## config.mk

```make
export PLATFORM = asap7
export DESIGN_NAME = seq_shift_add_mult
export DESIGN_NICKNAME = d
export VERILOG_FILES = /design/src/rtl/seq_shift_add_mult_pkg.sv /design/src/rtl/seq_shift_add_mult_rca_adder.sv /design/src/rtl/seq_shift_add_mult.sv
export SDC_FILE = /design/constraint.sdc
export NUM_CORES = 1
export LEC_CHECK = 0
export ABC_AREA = 1
export BUFFER_PORTS_ARGS = -buffer_cell BUFx2_ASAP7_75t_R
export CAP_MARGIN = 20
export CORE_MARGIN = 2
export CORE_UTILIZATION = 30
export CORNER = WC
export DETAILED_ROUTE_END_ITERATION = 8
export HOLD_SLACK_MARGIN = 5.0
export PLACE_DENSITY = 0.52
export SKIP_LAST_GASP = 1
export SYNTH_ARGS = -nofsm -noshare
export SYNTH_HDL_FRONTEND = slang
export SYNTH_HIERARCHICAL = 1
export SYNTH_MINIMUM_KEEP_SIZE = 0
export SYNTH_SLANG_ARGS = --single-unit
```

## constraint.sdc

```tcl
# times in ps, capacitances in fF
create_clock -name clk -period 1395 [get_ports clk]
set_input_delay 209.25 -clock clk [delete_from_list [all_inputs] [get_ports clk]]
set_output_delay 209.25 -clock clk [all_outputs]
set_load 3 [all_outputs]
```

## src/rtl/seq_shift_add_mult_pkg.sv

```systemverilog
// ---------------------------------------------------------------------------
// seq_shift_add_mult_pkg
// Shared definitions for the sequential shift-and-add multiplier:
//   - raw state encodings and the enum built on them
//   - helper that sizes the iteration counter for a given operand width
// No ports; imported by seq_shift_add_mult.
// ---------------------------------------------------------------------------
package seq_shift_add_mult_pkg;

   localparam logic [1:0] ST_IDLE = 2'd0;
   localparam logic [1:0] ST_RUN  = 2'd1;
   localparam logic [1:0] ST_DONE = 2'd2;

   typedef enum logic [1:0] {
      IDLE = ST_IDLE,
      RUN  = ST_RUN,
      DONE = ST_DONE
   } state_t;

   // The counter has to be able to represent every value from 0 to WIDTH.
   function automatic int cnt_width(input int w);
      return $clog2(w + 1);
   endfunction

endpackage

```

## src/rtl/seq_shift_add_mult_rca_adder.sv

```systemverilog
// ---------------------------------------------------------------------------
// full_adder / rca_adder
// Ripple-carry adder built from single-bit full-adder cells.
//   full_adder ports: a, b, c_in -> s, c_out   (one bit each)
//   rca_adder  ports: a[WIDTH-1:0], b[WIDTH-1:0], c_in -> s[WIDTH-1:0], c_out
// The multiplier reuses one rca_adder every cycle for its partial-product add.
// ---------------------------------------------------------------------------
module full_adder (
   input  logic a,
   input  logic b,
   input  logic c_in,
   output logic s,
   output logic c_out
);

   // Classic sum/carry equations for one bit position.
   assign s     = a ^ b ^ c_in;
   assign c_out = (a & b) | (c_in & (a ^ b));

endmodule

module rca_adder #(
   parameter int WIDTH = 8
) (
   input  logic [WIDTH-1:0] a,
   input  logic [WIDTH-1:0] b,
   input  logic             c_in,
   output logic [WIDTH-1:0] s,
   output logic             c_out
);

   logic [WIDTH:0] carry;

   assign carry[0] = c_in;

   // Each cell consumes the carry of the bit below it; the top carry leaves the adder.
   for (genvar i = 0; i < WIDTH; i++) begin : g_bit
      full_adder u_fa (
         .a    (a[i]),
         .b    (b[i]),
         .c_in (carry[i]),
         .s    (s[i]),
         .c_out(carry[i+1])
      );
   end

   assign c_out = carry[WIDTH];

endmodule

```

## src/rtl/seq_shift_add_mult.sv

```systemverilog
// ---------------------------------------------------------------------------
// seq_shift_add_mult
// Sequential unsigned shift-and-add multiplier. Operands are captured on an
// accepted start, the product is built over WIDTH iterations using a single
// ripple-carry adder, then presented with a one-cycle done pulse.
// Ports:
//   clk      system clock, rising edge
//   rst_n    synchronous active-low reset
//   start    begin a multiply (only looked at while idle)
//   a, b     multiplicand / multiplier, WIDTH bits each
//   busy     high whenever the machine is not idle
//   done     one-cycle pulse when product has just been updated
//   product  2*WIDTH-bit result, held until the next completion or reset
// ---------------------------------------------------------------------------
module seq_shift_add_mult
   import seq_shift_add_mult_pkg::*;
#(
   parameter int WIDTH = 8
) (
   input  logic               clk,
   input  logic               rst_n,
   input  logic               start,
   input  logic [WIDTH-1:0]   a,
   input  logic [WIDTH-1:0]   b,
   output logic               busy,
   output logic               done,
   output logic [2*WIDTH-1:0] product
);

   localparam int              CW   = cnt_width(WIDTH);
   localparam logic [CW-1:0]   LAST = CW'(WIDTH - 1);

   state_t             state;
   logic [WIDTH-1:0]   mcand;
   logic [2*WIDTH-1:0] acc;
   logic [CW-1:0]      cnt;

   logic [WIDTH-1:0]   addend;
   logic [WIDTH-1:0]   sum;
   logic               carry_out;
   logic [2*WIDTH-1:0] acc_next;

   // The low bit of the accumulator is the multiplier bit being consumed this
   // iteration; it decides whether the multiplicand joins the upper half.
   assign addend = acc[0] ? mcand : '0;

   rca_adder #(.WIDTH(WIDTH)) u_adder (
      .a    (acc[2*WIDTH-1:WIDTH]),
      .b    (addend),
      .c_in (1'b0),
      .s    (sum),
      .c_out(carry_out)
   );

   // The carry becomes the new MSB as everything shifts right by one, so the
   // 2W+1-bit intermediate sum never loses information.
   assign acc_next = {carry_out, sum, acc[WIDTH-1:1]};

   // Status flags come straight from the state register, so they cannot glitch
   // with the inputs.
   assign busy = (state != IDLE);
   assign done = (state == DONE);

   // Main controller: captures operands, runs exactly WIDTH shift/add steps,
   // latches the result on the last step, then spends one cycle in DONE.
   // Reset wins over everything, including a multiply in progress.
   always_ff @(posedge clk) begin
      if (!rst_n) begin
         state   <= IDLE;
         mcand   <= '0;
         acc     <= '0;
         cnt     <= '0;
         product <= '0;
      end else begin
         case (state)
            IDLE: begin
               if (start) begin
                  mcand <= a;
                  acc   <= {{WIDTH{1'b0}}, b};
                  cnt   <= '0;
                  state <= RUN;
               end
            end
            RUN: begin
               acc <= acc_next;
               cnt <= cnt + CW'(1);
               if (cnt == LAST) begin
                  product <= acc_next;
                  state   <= DONE;
               end
            end
            DONE: begin
               state <= IDLE;
            end
            default: begin
               state <= IDLE;
            end
         endcase
      end
   end

endmodule

```

==> results of run 1 <==
[critical path, cell delays in order (launching register included)]
cell and delay [ps]:
DFFHQNx1 142, NOR2x1 50, FAx1 58, INVx3 20, FAx1 45, INVx3 20, FAx1 45, INVx3 20
FAx1 46, INVx3 20, FAx1 46, INVx3 21, FAx1 45, INVx3 21, FAx1 45, INVx3 20
FAx1 91, INVx3 24, AND3x1 39, OA21x2 32
[power by group]
part | internal [mW] | leakage, nW | switching [mW]
Clock | 0.00659 | 12.3 | 0.0101
Sequential | 0.0319 | 121 | 0.000949
Combinational | 0.00349 | 365 | 0.00571
Total | 0.0419 | 498 | 0.0168
[flip-flops by register name, indices dropped and copies added, names as in the netlist]
signal	count
acc	16
product	16
mcand	8
cnt	4
state	2
[routing by layer]
| layer | share of wire | wire length [um] |
|---|---|---|
| M3 | 0.44 | 309 |
| M6 | 0 | 0 |
| M5 | 0.037 | 26 |
| M2 | 0.44 | 311 |
| M4 | 0.076 | 53 |
| M7 | 0 | 0 |
[through the flow]
stage / cells / cell area (sq um) / setup WS (ps) / hold slack (ps)
6_report: 417 / 42.25 / 524.8 / 92.26
5_1_grt: 417 / 42.25 / 474.4 / 97.05
4_1_cts: 417 / 42.25 / 517.3 / 93.52
3_5_place_dp: 409 / 41.48 / 522.7 / 93.60
3_3_place_gp: 409 / 41.48 / 532.1 / 92.42
2_1_floorplan: 306 / 38.24 / 578.7 / 95.12
[final timing paths]
path              slack [ps]                       to  cells past startpoint
hold / removal            92  product[6]$_SDFFE_PN0P_                      3
setup reg to reg         525     acc[14]$_SDFFE_PN0P_                     19
setup / recovery         525     acc[14]$_SDFFE_PN0P_                     19
hold reg to reg           92  product[6]$_SDFFE_PN0P_                      3
[placed cells by master (no fill, tap or decap), types with 14 or more instances in the layout]
cell      count
OAI21x1      19
AND3x1       14
OA21x2       20
NAND2x1      19
INVx3        19
NAND3x1      17
INVx1        50
AOI21x1      27
DFFHQNx1     46
BUFx2        38
NOR2x1       17
[cells in the mapped netlist (all sizes together)]
cell    number
AND2        10
AND3        16
AO21         9
AOI21       27
AOI211       1
BUF         17
DFFHQN      46
FA           8
INV         72
NAND2       21
NAND3       17
NOR2        21
OA21        20
OAI21       19
OR3          1
TIELO        1
[final cells by class]
| type | instances | area [sq um] |
|---|---|---|
| multi-input cells | 170 | 19.14 |
| clock buffers | 6 | 0.6269 |
| inverters | 72 | 3.718 |
| fillers | 601 | 82.09 |
| repair buffers | 38 | 2.770 |
| clock inverters | 2 | 0.1458 |
| tie cells | 1 | 0.04374 |
| flip-flops and latches | 46 | 13.41 |
| well taps | 82 | 2.391 |
[cell families after synthesis]
group,count (synthesis),synth area share
DFF,46,0.3507
and+or+nand+nor,86,0.2390
adders and majority gates,8,0.04270
AOI/OAI and AO/OA,76,0.2188
other,1,0.001144
buffers and inverters,89,0.1475
==> metrics.yaml, run 1 <==
htreeDepth: 2
nNetsFinal: 361
routed-via-count: 2272
ios: 37
ys_warn_count: 41
worst_pin_slew_ps: 250.9
fin_skew_ps: 5.619
drv_cap: 0
core.rowCount: 41
leakagePower_nw: 498.3
cts_sinks: 46
fin_crit_ps: 870.3
remaining_drc_errors: 0
m3_usage: 0.07047
cp_data_arrival_time_ps: 934
hold_buffers: 0
ir_worst_vdd_mv: 0.5891
max-slew-margin-rel: 0.2160
insertion_delay_ps: 82
use_m2: 0.08901
syn_to_final_growth_pct: 10.49
drt_first_pass_iters: 3
path_class: "register to register"
grt_use_total: 0.03836
drtIter0Drc: 44
post_drt_wl_per_cell_um: 1.679
end_kind: "register"
setup_violations: 0
rsz0062_at_grt: "false"
ys_seq_area_frac: 0.3507
worst_hold_path_type: "register to register"
fin_crit_sh: 0.6238
clk_pin_slew_ps: 41
postSynthAreaPerCell_sq_um: 0.1250
synth_top_area_frac: 0.3507
ant_nets: 0
yosys.area.top_type: "DFFHQNx1"
routed_wl_um: 700
cp-start-kind: "register"
grt-busiest-layer: "M2"
r2r_start: "acc[0]$_SDFFE_PN0P_"
postCtsSetupBuffers: 0
grt_use_m4: 0.01735
drive_above_1_share: 0.3164
cp.required_ps: 1458
grt_pass1_wl_um: 1155
die_x_um: 15.29
post_cts_resized: 0
hold_viol_final: 0
crit_fanout: 9
postSynthCellCount: 306
cts_tree: "built"
synth_area_leaders: "DFFHQNx1, AOI21x1, NAND3x1"
core_region_area_sq_um: 124.3
cts_buffer_depth: 2
synth_area_sq_um: 38.24
grt_max_degree: 26
vias_per_cell: 5.448
initial_core_util: 0.3076
hold_start: "product[6]$_SDFFE_PN0P_"
diodes: 0
max_freq_ghz: 1.149
grt_pass1_vias: 2266
synth-seq-cells: 46
dieArea_sq_um: 233.8
fin_tns_setup_ps: 0
startpoint: "acc[0]$_SDFFE_PN0P_"
synth.distinct_cells: 24
dp_hpwl_um: 513.5
clockRootBuffer: "BUFx4"
synth_nets: 333
io_buffers: 36
overflow: 0
drv_slew: 0
powerDensity_nw_per_um2: 1401
power_mw: 0.05920
utilization: 0.3398
die_h_um: 15.29
numCtsBuffers: 5
gp_congestion: 0.5155
status: "complete, no violations"
(Power assumes the default switching activity.)
==> run 2: changes to the inputs <==
Clock period 1395 ps to 860 ps, I/O delays scaled along.
==> run 2 against run 1 <==
  * Sequential share of layout area shrank 0.15 points
  * Combinational power grew 63%
  * Sequential power grew 61%
  * Global-route usage is essentially flat
  * Register-to-register slack lost 450 ps
  * Sequential cell count is the same
  * Core utilization grew 0.16 points
  * Critical path type unchanged
  * Critical endpoint unchanged
  * Largest power group unchanged
  * Highest routed layer unchanged
==> metrics.yaml, run 2 (synthesis results as in run 1) <==
crit_path_end: "acc[14]$_SDFFE_PN0P_"
numCtsBuffers: 5  # unchanged
drtIter0Drc: 43  # -2.3%
num-fill-cells: 618  # +2.8%
die_h_um: 15.29  # unchanged
m3WireLength_um: 326  # +5.5%
fin_skew_ps: 5.844  # +0.2249 ps
setup_slack_ps: 70.85  # -453.9 ps
startpoint: "mcand[0]$_SDFFE_PN0P_"
powerDensity_nw_per_um2: 2335  # +67%
routed_wl_um: 708  # +1.1%
grt_pass1_wl_um: 1164  # +0.78%
grt_use_total: 0.03880  # +0.0004327
end_kind: "register"
top_regs: "acc x16, product x16, mcand x8"
hold_buffers: 0  # unchanged
cp-start-kind: "register"
drt-m2-wl_um: 307  # -1.3%
ant_nets: 0  # unchanged
grt_pass1_vias: 2259  # -0.31%
crit_fanout: 2  # -7
fin_crit_sh: 0.9176  # +0.2938
rrSetupSlack_ps: 71  # -454 ps
worst_pin_slew_ps: 252.4  # +1.559 ps
seqCellArea_sq_um: 13.41  # unchanged
cp.required_ps: 924  # -534 ps
initial_core_util: 0.3076  # unchanged
drv_cap: 0  # unchanged
final_common_cell: "INVx1"
gp_congestion: 0.5219  # +1.2%
core_region_area_sq_um: 124.3  # unchanged
hold_viol_final: 0  # unchanged
cts_tree: "built"
ir_worst_vdd_mv: 1.036  # +76%
dieArea_sq_um: 233.8  # unchanged
rr_endpoint: "acc[14]$_SDFFE_PN0P_"
cts_buffer_depth: 2  # unchanged
core.rowCount: 41  # unchanged
cp_data_arrival_time_ps: 853  # -81 ps
vias_per_cell: 5.471  # +0.42%
overflow: 0  # unchanged
setup_violations: 0  # unchanged
dp_hpwl_um: 506.1  # -1.4%
final_cell_mix: "INVx1, DFFHQNx1, BUFx2"
rsz0062_at_grt: "false"
syn_to_final_growth_pct: 11.02
max_freq_ghz: 1.267  # +10%
max-slew-margin-rel: 0.2111  # -0.004872
utilization: 0.3415  # +0.001641
io_buffers: 36  # unchanged
grt_max_degree: 26  # unchanged
leakagePower_nw: 502.4  # +0.83%
cts_sinks: 46  # unchanged
ios: 37  # unchanged
status: "complete, no violations"
diodes: 0  # unchanged
r2r_start: "mcand[0]$_SDFFE_PN0P_"
path_class: "register to register"
fin_crit_ps: 789.2  # -81.10 ps
postCtsSetupBuffers: 0  # unchanged
cp_slowest_stage_delay_ps: 91  # -51 ps
post_drt_wl_per_cell_um: 1.694  # +0.90%
crit_chain: "NOR2x1 -> FAx1 -> INVx3 -> FAx1 -> INVx3 -> FAx1 -> INVx3 -> FAx1 -> INVx3 -> FAx1 -> INVx3 -> FAx1 -> INVx3 -> FAx1 -> INVx3 -> FAx1 -> INVx3 -> AND3x1 -> OA21x2"
dp_slack_ps: 68.73  # -453.9 ps
route.m4.wl_um: 48  # -9.4%
routed-via-count: 2287  # +0.66%
htreeDepth: 2  # unchanged
drive_above_1_share: 0.3185  # +0.002034
insertion_delay_ps: 83  # about the same
fin_tns_setup_ps: 0  # unchanged
drt_first_pass_iters: 2  # -1
nNetsFinal: 362  # +0.28%
clockRootBuffer: "BUFx4"
multi_input_area_sq_um: 19.14  # unchanged
clk_pin_slew_ps: 39  # -2 ps
remaining_drc_errors: 0  # unchanged
drv_slew: 0  # unchanged
rr_worst_depth: 19  # unchanged
post_cts_resized: 0  # unchanged
die_x_um: 15.29  # unchanged
cp_slowest_cell: "FAx1"
worst_hold_path_type: "register to register"
## run 2: cell types whose count changed in the layout (fill, tap and decap cells not counted), sizes merged
cell / delta
BUF: +3
INV: -2
## run 2: where the power goes
part | leakage, nW | internal, mW | switching, mW
combinational | 366 | 0.00572 | 0.00953
clock | 15.3 | 0.0146 | 0.0159
sequential | 121 | 0.0517 | 0.00126
total | 502 | 0.0720 | 0.0266
## run 2: cell type report
type,count,share of cell area
clock buffers,8,0.02129
inverters,72,0.08757
multi-input cells,170,0.4509
flip-flops and latches,46,0.3159
well taps,82,0.05632
tie cells,1,0.001030
repair buffers,39,0.06696
## run 2: worst min-delay path by stage
stage | startpoint | endpoint | slack, ps | cells past startpoint
floorplan | acc[7]$_SDFFE_PN0P_ | acc[7]$_SDFFE_PN0P_ | 95 | 2
global placement | product[6]$_SDFFE_PN0P_ | product[6]$_SDFFE_PN0P_ | 93 | 3
detailed placement | product[7]$_SDFFE_PN0P_ | product[7]$_SDFFE_PN0P_ | 93 | 3
CTS | a[2] | mcand[2]$_SDFFE_PN0P_ | 92 | 4
global route | a[2] | mcand[2]$_SDFFE_PN0P_ | 91 | 4
finish | product[4]$_SDFFE_PN0P_ | product[4]$_SDFFE_PN0P_ | 93 | 3
## run 2: stage by stage
step	hold slack, ps	cell area, sq um	cells	power (mW)
2_1_floorplan	95.12	38.24	306	0.06931
3_3_place_gp	92.57	41.55	410	0.07100
3_5_place_dp	92.99	41.55	410	0.07098
4_1_cts	92.26	42.46	418	0.1005
5_1_grt	90.89	42.46	418	0.1022
6_report	92.72	42.46	418	0.09915
## run 2: metal layers
layer	global-route usage	vias to the layer above	part of all wire
M1	-	979	-
M2	0.09099	1228	0.43
M3	0.07086	59	0.46
M4	0.01769	21	0.068
M5	0.01072	0	0.035
M6	0	0	0
M7	0	-	0
## run 2: critical path, delay by kind of cell (launching register included)
family,cells,cell delay [ps]
compound gates,1,32
flops,1,89
simple gates,2,70
buf+inv,8,164
fa+ha+maj,8,414
==> run 3: changes to the inputs <==
Settings changed: PLACE_DENSITY 0.52 to 0.53.
Clock period 860 ps to 680 ps, I/O delays scaled along.
==> run 3 against run 2 <==
  * The flow now finishes with violations (negative setup slack)
  * Combinational power up 29%
  * First-iteration DRC count is 23% lower
  * Critical endpoint unchanged
  * Largest cell class unchanged
  * Clock skew grew 0.13 ps
  * Core utilization up 0.094 points
  * Non-clock buffer count up 3
  * Count of clock-buffer cells in the layout shrank 1
  * Die area did not move
  * Critical path depth unchanged
  * Clock power is 9.2% higher
  * Sequential share of layout area fell by 0.087 points
  * Setup slack worse by 180 ps
  * Via count rose by 2.5%
==> metrics.yaml, run 3 (synthesis results as in run 1) <==
status: "complete, but fails checks"
violations: "negative setup slack"
hold_buffers: 0  # unchanged
cp.required_ps: 746  # -178 ps
multi_input_area_sq_um: 19.20  # +0.31%
worst_hold_path_type: "primary input to register"
initial_core_util: 0.3076  # unchanged
utilization: 0.3424  # +0.0009390
fin_tns_setup_ps: -331.1  # -331.1 ps
setup_violations: 6  # +6
path_class: "register to register"
hold_start: "a[4]"
clk_pin_slew_ps: 39  # about the same
overflow: 0  # unchanged
syn_to_final_growth_pct: 11.32
crit_fanout: 2  # unchanged
io_buffers: 36  # unchanged
diodes: 0  # unchanged
grt_max_degree: 30  # +15%
leakagePower_nw: 503.1  # +0.13%
clockPowerShare: 0.276  # -0.031
grt_pass1_vias: 2298  # +1.7%
dp_hpwl_um: 512.6  # +1.3%
numCtsBuffers: 5  # unchanged
drv_slew: 0  # unchanged
m3WireLength_um: 336  # +3.1%
final_cell_mix: "INVx1, DFFHQNx1, BUFx2"
worst_pin_slew_ps: 244.8  # -7.679 ps
cp_data_arrival_time_ps: 856  # +3 ps
routed_wl_um: 719  # +1.6%
rsz0062_at_grt: "true"
die_h_um: 15.29  # unchanged
ios: 37  # unchanged
drive_above_1_share: 0.3274  # +0.008981
grt_pass1_wl_um: 1154  # -0.86%
htreeDepth: 2  # unchanged
powerDensity_nw_per_um2: 2833  # +21%
drv_cap: 0  # unchanged
cts_sinks: 46  # unchanged
startpoint: "acc[0]$_SDFFE_PN0P_"
seq_power_share: 0.557  # +0.021
power_mw: 0.1206  # +22%
nNetsFinal: 365  # +0.83%
seqCellArea_sq_um: 13.41  # unchanged
postPlaceCellArea_sq_um: 41.76  # +0.49%
insertion_delay_ps: 84  # about the same
cts_tree: "built"
setup_slack_ps: -109.8  # -180.7 ps
end_kind: "register"
internal-power_mw: 0.08620  # +20%
fin_skew_ps: 5.977  # +0.1332 ps
dieArea_sq_um: 233.8  # unchanged
grt_use_total: 0.03896  # +0.0001646
cts_buffer_depth: 2  # unchanged
final_area_sq_um: 42.57  # +0.27%
drt-m2-wl_um: 314  # +2.3%
core.rowCount: 41  # unchanged
hold_viol_final: 0  # unchanged
route.m4.wl_um: 48  # unchanged
vias_per_cell: 5.568  # +1.8%
drt_first_pass_iters: 2  # unchanged
fin_crit_sh: 1.162  # +0.2439
drtIter0Drc: 33  # -23%
max-slew-margin-rel: 0.2351  # +0.02400
ir_worst_vdd_mv: 1.507  # +45%
num-fill-cells: 643  # +4.0%
final_common_cell: "INVx1"
die_x_um: 15.29  # unchanged
top_regs: "acc x16, product x16, mcand x8"
core_region_area_sq_um: 124.3  # unchanged
r2r_start: "acc[0]$_SDFFE_PN0P_"
power_switching_mw: 0.03391  # +27%
post_drt_wl_per_cell_um: 1.708  # +0.83%
whs_ps: 65.32  # -27.41 ps
fin_crit_ps: 789.8  # +0.6979 ps
gp_congestion: 0.5261  # +0.80%
combPwrFrac: 0.167  # +0.010
max_freq_ghz: 1.266  # about the same
clockRootBuffer: "BUFx4"
switching_share: 0.2812  # +0.01251
ant_nets: 0  # unchanged
routed-via-count: 2344  # +2.5%
remaining_drc_errors: 0  # unchanged
cp-start-kind: "register"
[run 3: cell count changes in the layout (fill, tap and decap cells not counted)]
cell,previous run,this run
BUFx10,1,0
BUFx2,40,43
BUFx3,0,1
BUFx4f,1,0
INVx3,17,18
NOR2x1,17,16
NOR2x2,4,5
[run 3: per-stage QoR]
stage | cells | worst slack [ps]
final | 421 | -109.8
after global routing | 421 | -146.8
after CTS | 421 | -113.1
after detailed placement | 412 | -125.6
after global placement | 412 | -114.0
after floorplan | 306 | -106.6
[run 3: area by class of cell]
class                   count  area share
inverters                  72     0.08733
flip-flops and latches     46      0.3151
well taps                  82     0.05616
clock buffers               7     0.01541
multi-input cells         170      0.4510
tie cells                   1    0.001027
clock inverters             1    0.001712
repair buffers             42     0.07226
[run 3: power groups by stage]
stage,combinational (mW),clock (mW),sequential (mW)
CTS,0.0204,0.0341,0.0672
global placement,0.0201,0,0.0698
finish,0.0201,0.0332,0.0672
global route,0.0214,0.0360,0.0674
detailed placement,0.0202,0,0.0699
floorplan,0.0183,0,0.0696
[run 3: per-layer routing]
metal | global-route usage | vias to the layer above | share of wire
M5 | 0.009318 | 0 | 0.028
M7 | 0 | - | 0
M3 | 0.07752 | 75 | 0.47
M4 | 0.01871 | 25 | 0.067
M2 | 0.08449 | 1259 | 0.44
M6 | 0 | 0 | 0
M1 | - | 985 | -
[run 3: timing repair]
action	in CTS	in global routing
setup buffers	1	0
resized for setup	1	0
setup endpoints to repair	7	7
pin swaps	1	1
hold endpoints to repair	0	0
[run 3: final timing paths]
path                                                 to  cells after the start  slack (ps)
worst max-delay path               acc[14]$_SDFFE_PN0P_                     19        -110
worst min register to register  product[1]$_SDFFE_PN0P_                      3          93
worst min-delay path              mcand[4]$_SDFFE_PN0P_                      4          65
worst max register to register     acc[14]$_SDFFE_PN0P_                     19        -110
[run 3: critical path: stages, from the launching register on]
cell,delay (ps)
DFFHQNx1,99
NOR2x2,24
FAx1,46
INVx3,20
FAx1,46
INVx3,20
FAx1,46
INVx3,20
FAx1,45
INVx3,20
FAx1,46
INVx3,20
FAx1,45
INVx3,20
FAx1,45
INVx3,20
FAx1,93
INVx3,25
AND3x1,39
OA21x2,32
